This run uses the IHP SG13G2 PDK with a modified .lib file. The gates' delay, capacitance and power values were changed, so the results differ from those of the original IHP SG13G2. The other PDK files (.lef, .gds, wire RC) are unchanged.

==> src/rtl/alu_pkg.sv <==
// Shared opcode constants, default widths and command bundle for the ALU issue path.
// Used by alu_sync_fifo and alu_issue_queue.
package alu_pkg;

    localparam int ALU_WIDTH  = 8;
    localparam int ALU_OPCODE = 3;

    localparam logic [2:0] OP_ADD  = 3'b000;
    localparam logic [2:0] OP_SUB  = 3'b001;
    localparam logic [2:0] OP_AND  = 3'b010;
    localparam logic [2:0] OP_OR   = 3'b011;
    localparam logic [2:0] OP_XOR  = 3'b100;
    localparam logic [2:0] OP_RSVD = 3'b101;
    localparam logic [2:0] OP_SHL1 = 3'b110;
    localparam logic [2:0] OP_SHL2 = 3'b111;

    typedef struct packed {
        logic [ALU_WIDTH-1:0]  data1;
        logic [ALU_WIDTH-1:0]  data2;
        logic [ALU_OPCODE-1:0] op;
    } alu_cmd_t;

    function automatic logic op_is_legal(input logic [2:0] op);
        return op != OP_RSVD;
    endfunction

endpackage

==> src/rtl/alu_sync_fifo.sv <==
// Generic DEPTH x DW synchronous FIFO with count-based full/empty.
// Caller guarantees no push when full and no pop when empty.
module alu_sync_fifo
    import alu_pkg::*;
#(
    parameter int DW    = 2 * ALU_WIDTH + ALU_OPCODE,
    parameter int DEPTH = 4
) (
    input  logic                       clk,
    input  logic                       rst_n,
    input  logic                       i_push,
    input  logic                       i_pop,
    input  logic [DW-1:0]              i_wdata,
    output logic [DW-1:0]              o_rdata,
    output logic [$clog2(DEPTH+1)-1:0] o_count
);

    localparam int AW = $clog2(DEPTH);
    localparam int CW = $clog2(DEPTH+1);

    logic [DW-1:0] r_mem [DEPTH];
    logic [AW-1:0] r_wr_ptr;
    logic [AW-1:0] r_rd_ptr;
    logic [CW-1:0] r_count;

    // Storage has no reset; contents are only observed when count != 0.
    always_ff @(posedge clk) begin
        if (i_push) begin
            r_mem[r_wr_ptr] <= i_wdata;
        end
    end

    always_ff @(posedge clk or negedge rst_n) begin
        if (!rst_n) begin
            r_wr_ptr <= '0;
            r_rd_ptr <= '0;
            r_count  <= '0;
        end else begin
            if (i_push) begin
                r_wr_ptr <= r_wr_ptr + AW'(1);
            end
            if (i_pop) begin
                r_rd_ptr <= r_rd_ptr + AW'(1);
            end
            case ({i_push, i_pop})
                2'b10:   r_count <= r_count + CW'(1);
                2'b01:   r_count <= r_count - CW'(1);
                default: r_count <= r_count;
            endcase
        end
    end

    assign o_rdata = r_mem[r_rd_ptr];
    assign o_count = r_count;

endmodule

==> src/rtl/alu_issue_queue.sv <==
// Issue queue in front of the 8-bit ALU: filters opcode 101, holds last output.
// Optional same-cycle empty-queue bypass enabled by macro ALU_ISSUE_BYPASS_EN.
module alu_issue_queue
    import alu_pkg::*;
#(
    parameter int WIDTH  = ALU_WIDTH,
    parameter int OPCODE = ALU_OPCODE,
    parameter int DEPTH  = 4
) (
    input  logic                       clk,
    input  logic                       rst_n,
    input  logic                       in_valid,
    output logic                       in_ready,
    input  logic [WIDTH-1:0]           in_data1,
    input  logic [WIDTH-1:0]           in_data2,
    input  logic [OPCODE-1:0]          in_op,
    output logic [WIDTH-1:0]           alu_data_in1,
    output logic [WIDTH-1:0]           alu_data_in2,
    output logic [OPCODE-1:0]          alu_op_code,
    output logic                       alu_valid_data,
    input  logic                       alu_ready,
    output logic [$clog2(DEPTH+1)-1:0] count,
    output logic                       err_illegal_op,
    input  logic                       err_clear
);

    localparam int DW = 2 * WIDTH + OPCODE;
    localparam int CW = $clog2(DEPTH+1);

    logic [DW-1:0] w_in_cmd;
    logic [DW-1:0] w_head;
    logic [DW-1:0] w_out;
    logic [DW-1:0] r_last;
    logic [CW-1:0] w_count;
    logic          w_empty;
    logic          w_legal;
    logic          w_accept;
    logic          w_byp;
    logic          w_byp_take;
    logic          w_push;
    logic          w_pop;
    logic          r_err;

    assign w_in_cmd = {in_data1, in_data2, in_op};
    assign w_empty  = (w_count == '0);
    assign in_ready = (w_count != CW'(DEPTH));
    assign w_legal  = (in_op != OPCODE'(OP_RSVD));
    assign w_accept = in_valid && in_ready;

`ifdef ALU_ISSUE_BYPASS_EN
    assign w_byp = w_empty && in_valid && w_legal;
`else
    assign w_byp = 1'b0;
`endif

    assign w_byp_take = w_byp && alu_ready;
    assign w_push     = w_accept && w_legal && !w_byp_take;
    assign w_pop      = !w_empty && alu_ready;

    alu_sync_fifo #(
        .DW    (DW),
        .DEPTH (DEPTH)
    ) u_fifo (
        .clk     (clk),
        .rst_n   (rst_n),
        .i_push  (w_push),
        .i_pop   (w_pop),
        .i_wdata (w_in_cmd),
        .o_rdata (w_head),
        .o_count (w_count)
    );

    // r_last keeps the ALU inputs stable (and never X) while the queue is empty.
    always_ff @(posedge clk or negedge rst_n) begin
        if (!rst_n) begin
            r_last <= '0;
            r_err  <= 1'b0;
        end else begin
            if (w_pop) begin
                r_last <= w_head;
            end else if (w_byp_take) begin
                r_last <= w_in_cmd;
            end
            if (w_accept && !w_legal) begin
                r_err <= 1'b1;
            end else if (err_clear) begin
                r_err <= 1'b0;
            end
        end
    end

    assign w_out = w_byp ? w_in_cmd : (w_empty ? r_last : w_head);

    assign alu_data_in1   = w_out[DW-1 -: WIDTH];
    assign alu_data_in2   = w_out[OPCODE +: WIDTH];
    assign alu_op_code    = w_out[OPCODE-1:0];
    assign alu_valid_data = !w_empty || w_byp;
    assign count          = w_count;
    assign err_illegal_op = r_err;

endmodule

==> config.mk <==
export PLATFORM = ihp-sg13g2
export DESIGN_NAME = alu_issue_queue
export DESIGN_NICKNAME = d
export VERILOG_FILES = /design/src/rtl/alu_pkg.sv /design/src/rtl/alu_sync_fifo.sv /design/src/rtl/alu_issue_queue.sv
export SDC_FILE = /design/constraint.sdc
export NUM_CORES = 1
export LEC_CHECK = 0
export ABC_AREA = 1
export BUFFER_PORTS_ARGS = -buffer_cell sg13g2_buf_2
export CELL_PAD_IN_SITES_DETAIL_PLACEMENT = 0
export CELL_PAD_IN_SITES_GLOBAL_PLACEMENT = 2
export CORE_MARGIN = 20
export CORE_UTILIZATION = 43
export DETAILED_ROUTE_END_ITERATION = 8
export GPL_ROUTABILITY_DRIVEN = 0
export LIB_FILES = /design/modified/sg13g2_stdcell_typ_1p20V_25C.lib
export PLACE_DENSITY = 0.89
export SYNTH_ARGS = -nofsm -noshare
export SYNTH_HDL_FRONTEND = slang
export SYNTH_SLANG_ARGS = --single-unit
==> constraint.sdc <==
create_clock -name clk -period 1.7 [get_ports clk]
set_input_delay 0.17 -clock clk [delete_from_list [all_inputs] [get_ports clk]]
set_output_delay 0.17 -clock clk [all_outputs]
set_load 0.02 [all_outputs]
==> ihp-sg13g2_excerpts/config.mk <==
# Excerpt of ihp-sg13g2/config.mk
# The design's config.mk overrides what is set with ?=.
export DONT_USE_CELLS += \
sg13g2_lgcp_1 \
sg13g2_sighold \
sg13g2_slgcp_1 \
sg13g2_dfrbp_2
export MIN_ROUTING_LAYER    ?= Metal2
export MAX_ROUTING_LAYER    ?= Metal5
==> ihp-sg13g2_excerpts/tech.lef <==
# Excerpt of ihp-sg13g2/lef/sg13g2_tech.lef
LAYER Metal2
  TYPE ROUTING ;
  DIRECTION VERTICAL ;
  PITCH 0.48 ;
  WIDTH 0.20 ;
END Metal2
LAYER Metal3
  TYPE ROUTING ;
  DIRECTION HORIZONTAL ;
  PITCH 0.42 ;
  WIDTH 0.20 ;
END Metal3
LAYER Metal4
  TYPE ROUTING ;
  DIRECTION VERTICAL ;
  PITCH 0.48 ;
  WIDTH 0.20 ;
END Metal4
LAYER Metal5
  TYPE ROUTING ;
  DIRECTION HORIZONTAL ;
  PITCH 0.42 ;
  WIDTH 0.20 ;
END Metal5
# Excerpt of ihp-sg13g2/lef/sg13g2_stdcell.lef
SITE CoreSite
  CLASS CORE ;
  SIZE 0.48 BY 3.78 ;
END CoreSite
==> ihp-sg13g2_excerpts/setRC.tcl <==
# Excerpt of ihp-sg13g2/setRC.tcl
# Resistance in kohm and capacitance in pF, per um of wire. Final timing uses extracted values instead.
set_layer_rc -layer Metal2 -resistance 2.53519E-03 -capacitance 1.69121E-04
set_layer_rc -layer Metal3 -resistance 1.54329E-03 -capacitance 1.82832E-04
set_layer_rc -layer Metal4 -resistance 6.31424E-04 -capacitance 1.66454E-04
set_layer_rc -layer Metal5 -resistance 6.84051E-04 -capacitance 8.57431E-05
set_wire_rc -signal -resistance 2.07259E-03 -capacitance 1.73072E-04
set_wire_rc -clock -resistance 2.48603E-03 -capacitance 1.44812E-04
==> ihp-sg13g2_excerpts/modified/cells.lib <==
/* Modified .lib (not the original IHP SG13G2 values) */
/* Excerpt of the modified library that the flow read. It holds, for a selection of cell families,
   the type with the most total area after synthesis of run 1. It also covers part of the worst
   setup path after synthesis of run 1. Delay tables are given for some arcs of that path, cut to
   the rows and columns near its slews and loads. Further tables are examples, with their first few
   index points only. Everything else is left out. */
/* /design/modified/sg13g2_stdcell_typ_1p20V_25C.lib (modified) */
library (sg13g2_stdcell_typ_1p20V_25C) {
  delay_model : table_lookup;
  capacitive_load_unit (1,pf);
  leakage_power_unit : "1pW";
  time_unit : "1ns";
  voltage_unit : "1V";
  nom_voltage : 1.2;
  power_lut_template (POWER_7x7ds1) {
    variable_1 : input_transition_time;
    variable_2 : total_output_net_capacitance;
  }
  lu_table_template (TIMING_DELAY_7x7ds1) {
    variable_1 : input_net_transition;
    variable_2 : total_output_net_capacitance;
  }
  power_lut_template (passive_POWER_7x1ds1) {
    variable_1 : input_transition_time;
  }
  cell (sg13g2_a21oi_1) {
    area : 9.072;
    cell_leakage_power : 62.9624;
    pin (Y) {
      direction : "output";
      function : "!((A1*A2)+B1)";
      timing () {
        related_pin : "A2";
        timing_sense : negative_unate;
        timing_type : combinational;
        cell_rise (TIMING_DELAY_7x7ds1) {
          index_1 ("0.0186, 0.0966");
          index_2 ("0.001, 0.0234, 0.039");
          values ( \
            "0.0340662, 0.1156, 0.171615", \
            "0.0515372, 0.136175, 0.192277" \
          );
        }
      }
      internal_power () {
        related_pin : "B1";
        rise_power (POWER_7x7ds1) {
          index_1 ("0.0186, 0.0966, 0.174");
          index_2 ("0.001, 0.0234, 0.039");
          values ( \
            "0.00136696, 0.0016397, 0.00161454", \
            "0.00133073, 0.00148801, 0.00151728", \
            "0.0014246, 0.00144134, 0.00147762" \
          );
        }
      }
    }
    pin (A1) {
      direction : "input";
      capacitance : 0.00247141;
    }
    pin (A2) {
      direction : "input";
      capacitance : 0.00250058;
    }
    pin (B1) {
      direction : "input";
      capacitance : 0.0023602;
    }
  }
  cell (sg13g2_and2_1) {
    area : 9.072;
    cell_leakage_power : 155.499;
    pin (X) {
      direction : "output";
      function : "(A*B)";
      timing () {
        related_pin : "A";
        timing_sense : positive_unate;
        timing_type : combinational;
        cell_rise (TIMING_DELAY_7x7ds1) {
          index_1 ("0.0186, 0.0966");
          index_2 ("0.001, 0.0234, 0.039");
          values ( \
            "0.0411044, 0.0837508, 0.110847", \
            "0.0610621, 0.104312, 0.131361" \
          );
        }
      }
    }
    pin (A) {
      direction : "input";
      capacitance : 0.00231373;
    }
    pin (B) {
      direction : "input";
      capacitance : 0.00230787;
    }
  }
  cell (sg13g2_buf_1) {
    area : 7.2576;
    pin (X) {
      direction : "output";
      function : "A";
      timing () {
        related_pin : "A";
        timing_sense : positive_unate;
        timing_type : combinational;
        cell_fall (TIMING_DELAY_7x7ds1) {
          index_1 ("0.0186, 0.0966");
          index_2 ("0.001, 0.0234, 0.039");
          values ( \
            "0.0432126, 0.0884706, 0.117075", \
            "0.0700947, 0.116552, 0.14521" \
          );
        }
      }
    }
    pin (A) {
      direction : "input";
      capacitance : 0.00233129;
    }
  }
  cell (sg13g2_buf_8) {
    area : 23.5872;
    cell_leakage_power : 429.468;
    pin (X) {
      direction : "output";
      function : "A";
    }
    pin (A) {
      direction : "input";
      capacitance : 0.00882275;
    }
  }
  cell (sg13g2_dfrbpq_1) {
    area : 48.9888;
    cell_leakage_power : 321.625;
    pin (Q) {
      direction : "output";
      function : "IQ";
      timing () {
        related_pin : "CLK";
        timing_sense : non_unate;
        timing_type : rising_edge;
        cell_fall (TIMING_DELAY_7x7ds1) {
          index_1 ("0.0186, 0.0966");
          index_2 ("0.001, 0.0234, 0.039");
          values ( \
            "0.104914, 0.1422, 0.165737", \
            "0.130488, 0.16786, 0.19149" \
          );
        }
      }
    }
    pin (CLK) {
      direction : "input";
      capacitance : 0.00265889;
      internal_power () {
        rise_power (passive_POWER_7x1ds1) {
          index_1 ("0.0186, 0.0966, 0.174");
          values ( \
            "0.0104945, 0.0101275, 0.0101526" \
          );
        }
      }
    }
    pin (D) {
      direction : "input";
      capacitance : 0.00136284;
    }
    pin (RESET_B) {
      direction : "input";
      capacitance : 0.00488319;
    }
    ff (IQ,IQN) {
      clear : "RESET_B'";
      clocked_on : "CLK";
      next_state : "D";
    }
  }
  cell (sg13g2_inv_1) {
    area : 5.4432;
    cell_leakage_power : 53.5527;
    pin (Y) {
      direction : "output";
      function : "!(A)";
      timing () {
        related_pin : "A";
        timing_sense : negative_unate;
        timing_type : combinational;
        cell_fall (TIMING_DELAY_7x7ds1) {
          index_1 ("0.0966, 0.174");
          index_2 ("0.001, 0.0234");
          values ( \
            "0.0222232, 0.065996", \
            "0.0282278, 0.0850612" \
          );
        }
      }
    }
    pin (A) {
      direction : "input";
      capacitance : 0.00255203;
    }
  }
  cell (sg13g2_nand2_1) {
    area : 7.2576;
    cell_leakage_power : 51.9972;
    pin (Y) {
      direction : "output";
      function : "!(A*B)";
      timing () {
        related_pin : "A";
        timing_sense : negative_unate;
        timing_type : combinational;
        cell_rise (TIMING_DELAY_7x7ds1) {
          index_1 ("0.0186, 0.0966");
          index_2 ("0.001, 0.0234");
          values ( \
            "0.0247626, 0.0946777", \
            "0.0476391, 0.141169" \
          );
        }
      }
    }
    pin (A) {
      direction : "input";
      capacitance : 0.00268391;
    }
    pin (B) {
      direction : "input";
      capacitance : 0.00276965;
    }
  }
  cell (sg13g2_nor2_1) {
    area : 7.2576;
    cell_leakage_power : 51.4126;
    pin (Y) {
      direction : "output";
      function : "!(A+B)";
      internal_power () {
        related_pin : "B";
        rise_power (POWER_7x7ds1) {
          index_1 ("0.0186, 0.0966");
          index_2 ("0.001, 0.0234");
          values ( \
            "0.00182498, 0.00216632", \
            "0.00175682, 0.00195938" \
          );
        }
      }
    }
    pin (A) {
      direction : "input";
      capacitance : 0.00231092;
    }
    pin (B) {
      direction : "input";
      capacitance : 0.00221849;
    }
  }
  cell (sg13g2_nor3_1) {
    area : 9.072;
    pin (Y) {
      direction : "output";
      function : "!(A+B+C)";
      timing () {
        related_pin : "A";
        timing_sense : negative_unate;
        timing_type : combinational;
        cell_rise (TIMING_DELAY_7x7ds1) {
          index_1 ("0.0186, 0.0966");
          index_2 ("0.001, 0.0234, 0.039");
          values ( \
            "0.0721606, 0.259066, 0.387413", \
            "0.0961996, 0.284805, 0.413555" \
          );
        }
      }
    }
    pin (A) {
      direction : "input";
      capacitance : 0.00228834;
    }
    pin (B) {
      direction : "input";
      capacitance : 0.00229692;
    }
    pin (C) {
      direction : "input";
      capacitance : 0.00220306;
    }
  }
  cell (sg13g2_o21ai_1) {
    area : 9.072;
    cell_leakage_power : 78.5168;
    pin (Y) {
      direction : "output";
      function : "!((A1+A2)*B1)";
      timing () {
        related_pin : "A1";
        timing_sense : negative_unate;
        timing_type : combinational;
        cell_rise (TIMING_DELAY_7x7ds1) {
          index_1 ("0.0186, 0.0966, 0.174");
          index_2 ("0.001, 0.0234, 0.039");
          values ( \
            "0.0401049, 0.134176, 0.19859", \
            "0.057209, 0.153619, 0.218203", \
            "0.0683304, 0.170259, 0.235079" \
          );
        }
      }
    }
    pin (A1) {
      direction : "input";
      capacitance : 0.00249495;
    }
    pin (A2) {
      direction : "input";
      capacitance : 0.00247204;
    }
    pin (B1) {
      direction : "input";
      capacitance : 0.00237513;
    }
  }
  cell (sg13g2_tiehi) {
    area : 7.2576;
    cell_leakage_power : 37.743;
    pin (L_HI) {
      direction : "output";
      function : "1";
    }
  }
  cell (sg13g2_xnor2_1) {
    area : 14.5152;
    cell_leakage_power : 116.86;
    pin (Y) {
      direction : "output";
      function : "!(A^B)";
      timing () {
        related_pin : "A";
        timing_sense : non_unate;
        timing_type : combinational;
        cell_rise (TIMING_DELAY_7x7ds1) {
          index_1 ("0.0186, 0.0966");
          index_2 ("0.001, 0.0234");
          values ( \
            "0.0451488, 0.154724", \
            "0.0680084, 0.181424" \
          );
        }
      }
    }
    pin (A) {
      direction : "input";
      capacitance : 0.0053407;
    }
    pin (B) {
      direction : "input";
      capacitance : 0.00483389;
    }
  }
}
# results with the modified .lib
**The excerpt's cells in the synthesized netlist of run 1**

Instances and area:

| cell | count | area (um2) |
|---|---|---|
| dfrbpq_1 | 103 | 5045.8 |
| a21oi_1 | 174 | 1578.5 |
| nor2_1 | 97 | 704.0 |
| inv_1 | 53 | 288.5 |
| buf_8 | 8 | 188.7 |
| nand2_1 | 24 | 174.2 |
| buf_1 | 19 | 137.9 |
| xnor2_1 | 5 | 72.6 |
| o21ai_1 | 5 | 45.4 |
| and2_1 | 4 | 36.3 |
| nor3_1 | 2 | 18.1 |
| tiehi | 1 | 7.3 |
| types not in the excerpt (10) | 60 | 836.4 |
| all cells | 555 | 9133.7 |

**Worst setup path after synthesis of run 1, arc by arc**

OpenSTA, ideal clock, no wires.

- Kind: reg-to-output
- Clock arrival at the launching flip-flop: 0.0000 ns

Arc by arc:

| cell | timing arc | edge in and out | slew at the input (ns) | fanout | output load (pF) | arc delay (ns) |
|---|---|---|---|---|---|---|
| dfrbpq_1 | CLK to Q | rise to fall | 0.0000 | 5 | 0.0324 | 0.1496 |
| nor3_1 | A to Y | fall to rise | 0.0717 | 2 | 0.0052 | 0.1239 |
| inv_1 | A to Y | rise to fall | 0.1041 | 3 | 0.0069 | 0.0347 |
| buf_1 | A to X | fall to fall | 0.0242 | 10 | 0.0218 | 0.0872 |
| buf_1 | A to X | fall to fall | 0.0616 | 10 | 0.0246 | 0.1062 |
| a21oi_1 | A2 to Y | fall to rise | 0.0687 | 1 | 0.0200 | 0.1161 |

- Arrival: 0.6177 ns
- Required time: 1.5300 ns
- Slack: 0.9123 ns

# results with the modified .lib
==> results of run 1 <==
## synthesized netlist by cell type (all sizes together)
cell / count
a21o: 19
a21oi: 175
a22oi: 1
and2: 4
and3: 1
buf: 39
dfrbpq: 103
inv: 53
nand2: 24
nor2: 120
nor2b: 3
nor3: 2
o21ai: 5
tiehi: 1
xnor2: 5
## stage by stage
step                utilization  power [uW]
floorplan                     -        6840
finish                    0.527       10000
CTS                       0.527       10200
global route              0.527       10700
global placement          0.486        7760
detailed placement        0.486        7840
## worst max-delay path, cell delays in order, from the launching register on
cell and delay [ns]:
dfrbpq_1 0.13, inv_1 0.07, buf_1 0.16, buf_1 0.17, nand2_1 0.08, a21o_1 0.09, a21oi_1 0.04, buf_2 0.08
## flip-flops by register name, summed over array words and instances, names as in the netlist
| name | flops |
|---|---|
| u_fifo.r_wr_ptr | 2 |
| err_illegal_op | 1 |
| u_fifo.o_count | 3 |
| r_last | 19 |
| u_fifo.r_rd_ptr | 2 |
| u_fifo.r_mem | 76 |
## final cells by class
| class | instances | area, um^2 |
|---|---|---|
| fillers | 1191 | 9620 |
| flip-flops and latches | 103 | 5050 |
| multi-input cells | 359 | 3190 |
| clock buffers | 26 | 831 |
| repair buffers | 100 | 815 |
| tie cells | 76 | 552 |
| inverters | 53 | 288 |
## final timing paths
| path | slack, ns | end | start |
|---|---|---|---|
| worst max-delay path | 0.44 | alu_data_in1[0] | u_fifo.r_rd_ptr[0] |
| worst min-delay path | 0.06 | err_illegal_op | err_clear |
| worst max register to register | 0.67 | u_fifo.r_mem[0][14] | u_fifo.o_count[0] |
| worst min register to register | 0.20 | err_illegal_op | err_illegal_op |
| max in group asynchronous | 1.36 | u_fifo.o_count[2] | rst_n |
| min in group asynchronous | 0.12 | u_fifo.o_count[0] | rst_n |
## kinds of logic (layout without fill, tap and decap cells)
kind of cell | after synthesis | count (layout)
compound gates | 200 | 200
xor+xnor | 5 | 5
buf+inv | 92 | 179
flops | 103 | 103
other cells | 1 | 76
simple gates | 154 | 154
## layer usage
metal   wire length, um  GRT usage  up-vias
Metal1                -          -     2137
Metal2             7980      0.154     1716
Metal3             7920      0.117       18
Metal4               67          0        0
Metal5                0          0        -
## power breakdown
part           switching (uW)  internal (uW)  total (uW)
sequential                366           4610        4980
clock                     712           1550        2260
combinational            1780           1010        2790
==> summary.md, run 1 <==
| Metric | Value |
|---|---|
| Status | `complete, but fails checks` |
| Failing checks | `fanout limit` |
| H-tree lvl count | `4` |
| Yosys top cell by area | `dfrbpq_1` |
| Unrepaired setup endpoints after global routing | `no` |
| Die ar. | `between 30,000 and 40,000 um^2` |
| Area contributors post-synth | `dfrbpq_1 (55%), a21oi_1 (17%), nor2_1 (7.7%)` |
| Crit path max fanout | `8` |
| Antenna Cells | `0` |
| Nature of the critical path endpoint | `primary output` |
| Port bufs | `48` |
| Total routed wirelength | `~16,000 um` |
| Fin. max-slew vios | `0` |
| Ratio of cells with drive above 1 in the final layout | `0.139` |
| Initial core utilization | `0.449` |
| CTS tree | `done` |
| Worst vdd ir | `about 8.7 mV` |
| Core box area | `just over 20,000 um^2` |
| Vias | `about 3.9k` |
| DPL Wire Length | `12,500 um` |
| Final Cycle Share | `0.738` |
| Post-CTS Resized | `0` |
| Min-delay worst type | `in -> reg` |
| Fin Hold WS | `0.0628 ns` |
| First-pass GRT wire length | `between 20,000 and 30,000 um` |
| Kind of critical path | `reg -> out` |
| Drt pass-1 iters | `4` |
| Tap cells | `0` |
| Vias per cell | `~5.4` |
| Req. time, crit path | `~1.5 ns` |
| LEAKAGE | `0.420 uW` |
| Nature of the critical path startpoint | `flip-flop` |
| Worst Tran Pin Value | `0.182 ns` |
| Cts hold-fix bufs | `0` |
| Placement Rows | `37` |
| Clock transition at path regs | `~0.020 ns` |
| Final count of hold timing violations | `0` |
| Distinct cells, synth | `22` |
| Pwr/cell area | `between 900 and 1000 nW/um^2` |
| Finished Layout Cells | `slightly above 700` |
| Crit path time final | `between 1 and 1.5 ns` |
| Vias in the first global route | `about 4.2k` |
| Total CTS buffers | `17` |
| # setup viols final | `0` |
| Routed len/inst | `between 20 and 25 um` |
| Skew final | `0.00306 ns` |
| Boundary pin count | `between 40 and 50` |
| Net count, final | `roughly 730` |
| Largest family of logic cells by synthesized area | `compound AO/OA/AOI/OAI gates` |
| GRT Resource Usage Total | `0.0668` |
| Synth Area per Inst | `between 15 and 20 um^2` |
| Max-fanout violation count | `1` |
| Die Height | `~190 um` |
| Postcts setup bufs | `0` |
| Initial antenna violation count | `0` |
| Synth top area share | `0.552` |
| Fin Setup TNS | `0 ns` |
| Clk root buf | `buf_8` |
| R2R depth | `10` |
| Compound-gate portion of the synthesized area | `0.207` |
| Synth warnings | `1` |
| Dpl cells | `between 600 and 700` |
| Chip Width | `186 um` |
| Final Cell Area | `~11,000 um^2` |
| Grt total ovfl | `0` |
| Synthesized flop and latch total | `slightly above 100` |
| Largest net degree at the start of global routing | `17` |
| Post-Synthesis Cells | `about 560` |
| Clock Latency Late Sink | `approximately 0.24 ns` |
| DRC Markers | `0` |
| Crit path DAT | `around 1.1 ns` |
| Slew headroom | `0.928` |
| Sink Count | `just over 100` |
| Pre-CTS setup slack | `approximately 0.64 ns` |
| Area growth, synth to finish | `17.4%` |
| Clk buf depth | `2` |
| Commonest non-fill, non-tap cells in the layout | `a21oi_1 (174), dfrbpq_1 (103), nor2_1 (97)` |
| Setup ws final | `~0.44 ns` |
| DRT iter0 DRCs | `~140` |
| Hold-critical path depth | `4` |
| Cell area after synthesis | `9130 um^2` |
| FMAX | `between 700 and 800 MHz` |
| Post-synthesis xor/xnor area fraction | `0.00795` |
| Sequential area share after synthesis | `0.552` |
| Max-cap violations | `0` |
| Simple-gate portion of the synthesized area | `0.134` |
| Commonest non-fill, non-tap cell in the layout | `a21oi_1` |
| Multiplexer share of the synthesized area | `0` |
| DP Area | `around 9900 um^2` |
| Routed Antenna Nets | `0` |
Note: power is estimated with default switching activity, not from simulation.
==> inputs of run 2 (changes only) <==
Settings changed: ABC_AREA 1 to 0, CORE_UTILIZATION 43 to 45, PLACE_DENSITY 0.89 to 0.82.
Clock period 1.7 ns to 1.3 ns, I/O delays scaled along.
# results with the modified .lib
==> run 2 against run 1 <==
Effect of this change: core utilization increased by 2.2 points; sequential power increased by 36%; clock power increased by 30%; cell count decreased by 36%; the flow still finishes with violations (fanout limit); first-iteration DRC count decreased by 38%; total power increased by 35%; setup slack got worse by 0.30 ns.
==> summary.md, run 2 <==
| Metric | Value |
|---|---|
| Cts hold-fix bufs | `0 (unchanged)` |
| Critical path's top delay family | `buffers and inverters` |
| Die Height | `179 um (-3.6%)` |
| Antenna Cells | `0 (unchanged)` |
| GRT Resource Usage Total | `0.0601 (-0.00673)` |
| Synth Area per Inst | `29.3 um^2 (+78%)` |
| Routed len/inst | `29.6 um (+33%)` |
| Hold path endpoint | `u_fifo.r_mem[3][13]` |
| Core box area | `18,900 um^2 (-7.2%)` |
| # setup viols final | `0 (unchanged)` |
| Clock Latency Late Sink | `0.24 ns (about the same)` |
| Synth warnings | `1 (unchanged)` |
| Post-synth top flop | `dfrbpq_1` |
| Int Power | `10,300 uW (+44%)` |
| Worst vdd ir | `10.2 mV (+17%)` |
| DRC Markers | `0 (unchanged)` |
| WL Metal3 | `6130 um (-23%)` |
| Net Sw Power | `3200 uW (+12%)` |
| Min-delay worst type | `in -> reg` |
| Postcts setup bufs | `0 (unchanged)` |
| CP Buf/Inv Count | `2 (-2)` |
| Clk root buf | `buf_8` |
| Total routed wirelength | `13,500 um (-15%)` |
| Sequential area share after synthesis | `0.581 (+0.0281)` |
| FILL cells | `968 (-19%)` |
| Synthesized flop and latch total | `103 (unchanged)` |
| Fin Setup TNS | `0 ns (unchanged)` |
| FMAX | `between 800 and 900 MHz` |
| Nature of the critical path startpoint | `flip-flop` |
| Vias per cell | `5.77 (+6.9%)` |
| CTS tree | `done` |
| Max-cap violations | `0 (unchanged)` |
| Yosys top cell by area | `dfrbpq_1` |
| Synth top area share | `0.581 (+0.0281)` |
| DRT iter0 DRCs | `84 (-38%)` |
| Worst Tran Pin Value | `0.315 ns (+0.133 ns)` |
| Dpl cells | `431 (-38%)` |
| Net count, final | `474 (-35%)` |
| Failing checks | `fanout limit` |
| Flop pwr share | `0.500 (+0.003)` |
| Slowest Stage Delay on Critical Path | `0.27 ns (+0.10 ns)` |
| Cell area after synthesis | `8690 um^2 (-4.8%)` |
| Drt pass-1 iters | `4 (unchanged)` |
| Final Cycle Share | `0.887` |
| RR Endpoint | `u_fifo.r_mem[1][0]` |
| First-pass GRT wire length | `21,000 um (-20%)` |
| Slew headroom | `0.874 (-0.0531)` |
| Nature of the critical path endpoint | `primary output` |
| Routed Antenna Nets | `0 (unchanged)` |
| Crit path time final | `roughly 1.2 ns` |
| Clock transition at path regs | `0.02 ns (about the same)` |
| Ratio of cells with drive above 1 in the final layout | `0.256 (+0.117)` |
| Tap cells | `0 (unchanged)` |
| Crit path max fanout | `8 (unchanged)` |
| Pwr/cell area | `1300 nW/um^2 (+39%)` |
| Boundary pin count | `49 (unchanged)` |
| Grt total ovfl | `0 (unchanged)` |
| Post-synth top cells | `dfrbpq_1 (103), mux2_1 (78), mux2_2 (36)` |
| Vias in the first global route | `3,015 (-28%)` |
| H-tree lvl count | `4 (unchanged)` |
| Initial antenna violation count | `0 (unchanged)` |
| Sink Count | `103 (unchanged)` |
| Post-Synthesis Cells | `297 (-46%)` |
| Unrepaired setup endpoints after global routing | `no` |
| Net Sw Frac | `0.237 (-0.0479)` |
| Area growth, synth to finish | `19.2%` |
| R2R depth | `5 (-5)` |
| Distinct cells, synth | `27 (+23%)` |
| Area contributors post-synth | `dfrbpq_1 (58%), mux2_1 (16%), mux4_1 (8.3%)` |
| Hold-critical path depth | `2 (-2)` |
| Vias | `2,637 (-32%)` |
| Worst path cell trace | `buf_4, mux4_1, mux2_1, buf_2` |
| Number of flip-flops in the largest register | `76 (unchanged)` |
| FF-to-FF Start | `u_fifo.o_count[1]` |
| Die ar. | `32,000 um^2 (-7.2%)` |
| R2r setup slk | `0.21 ns (-0.46 ns)` |
| Initial core utilization | `0.460 (+0.0114)` |
| Total CTS buffers | `17 (unchanged)` |
| Comb pwr share | `0.282 (+0.004)` |
| Post-CTS Resized | `0 (unchanged)` |
| DPL Wire Length | `10,300 um (-18%)` |
| Most frequent cell after synthesis | `dfrbpq_1` |
| Max-fanout violation count | `1 (unchanged)` |
| Metal2 wire length | `7310 um (-8.4%)` |
| Biggest register | `u_fifo.r_mem` |
| Chip Width | `179 um (-3.6%)` |
| Status | `complete, but fails checks` |
| LEAKAGE | `0.393 uW (-6.3%)` |
| Commonest non-fill, non-tap cell in the layout | `dfrbpq_1` |
| Final count of hold timing violations | `0 (unchanged)` |
| Slowest CP cell | `dfrbpq_1` |
| Crit path DAT | `1.02 ns (-0.07 ns)` |
| Fin. max-slew vios | `0 (unchanged)` |
| Req. time, crit path | `1.17 ns (-0.36 ns)` |
| Commonest non-fill, non-tap cells in the layout | `dfrbpq_1 (103), mux2_1 (78), tiehi (76)` |
| Skew final | `0.00339 ns (+0.000334 ns)` |
| Metal4 WL | `94 um (+40%)` |
| Finished Layout Cells | `457 (-36%)` |
| Kind of critical path | `reg -> out` |
| Clock share of power | `0.218 (-0.007)` |
| Worst hold path startpoint | `in_data1[2]` |
| Port bufs | `48 (unchanged)` |
| Largest net degree at the start of global routing | `17 (unchanged)` |
| Placement Rows | `36 (-2.7%)` |
| Clk buf depth | `2 (unchanged)` |
-- run 2: logic make-up (layout without fill, tap and decap cells) --
kind of cell,count (synthesis),in the layout,share of synthesized area
other,1,76,0.000835
AO/OA/AOI/OAI,9,9,0.0111
buffers and inverters,26,111,0.0472
AND/OR/NAND/NOR,20,20,0.0232
XOR/XNOR,5,5,0.00835
flip-flops,103,103,0.581
multiplexers,133,133,0.329
-- run 2: layout make-up --
class	instances	area [um^2]	area share
sequential	103	5050	0.487
inverter	6	32.7	0.00315
tie	76	552	0.0532
clock buffer	26	831	0.0802
timing repair buffer	79	673	0.0650
multi-input combinational	167	3230	0.312
-- run 2: per-stage QoR --
step / cell area, um^2 / power (uW) / hold slack, ns / util / setup WS, ns
2_1_floorplan: 9240 / 9510 / 0.187 / - / 0.491
3_3_place_gp: 9530 / 10600 / 0.192 / 0.505 / 0.242
3_5_place_dp: 9530 / 10700 / 0.193 / 0.505 / 0.199
4_1_cts: 10400 / 13700 / 0.0160 / 0.549 / 0.0953
5_1_grt: 10400 / 14200 / 0.0114 / 0.549 / 0.0668
6_report: 10400 / 13500 / 0.0313 / 0.549 / 0.146
-- run 2: power groups by stage --
stage	Clock (uW)	Combinational (uW)	Sequential [uW]
floorplan	0	2970	6540
global placement	0	3830	6770
detailed placement	0	3890	6800
CTS	2990	3910	6780
global route	3100	4180	6900
finish	2940	3810	6760
-- run 2: how the worst max path moves through the flow --
stage | endpoint | startpoint | cells past startpoint | slack [ns]
after floorplan | u_fifo.r_mem[3][10] | u_fifo.o_count[0] | 7 | 0.49
after global placement | u_fifo.r_mem[1][6] | u_fifo.o_count[1] | 5 | 0.24
after detailed placement | u_fifo.r_mem[1][4] | u_fifo.o_count[1] | 5 | 0.20
after CTS | alu_data_in1[1] | u_fifo.r_rd_ptr[0] | 4 | 0.1
after global routing | alu_data_in1[1] | u_fifo.r_rd_ptr[0] | 4 | 0.07
final | alu_data_in1[1] | u_fifo.r_rd_ptr[0] | 4 | 0.15
-- run 2: per-layer routing --
metal | share of wire | track usage
Metal2 | 0.54 | 0.146
Metal3 | 0.45 | 0.0994
Metal4 | 0.0069 | 0.000572
Metal5 | 0 | 0
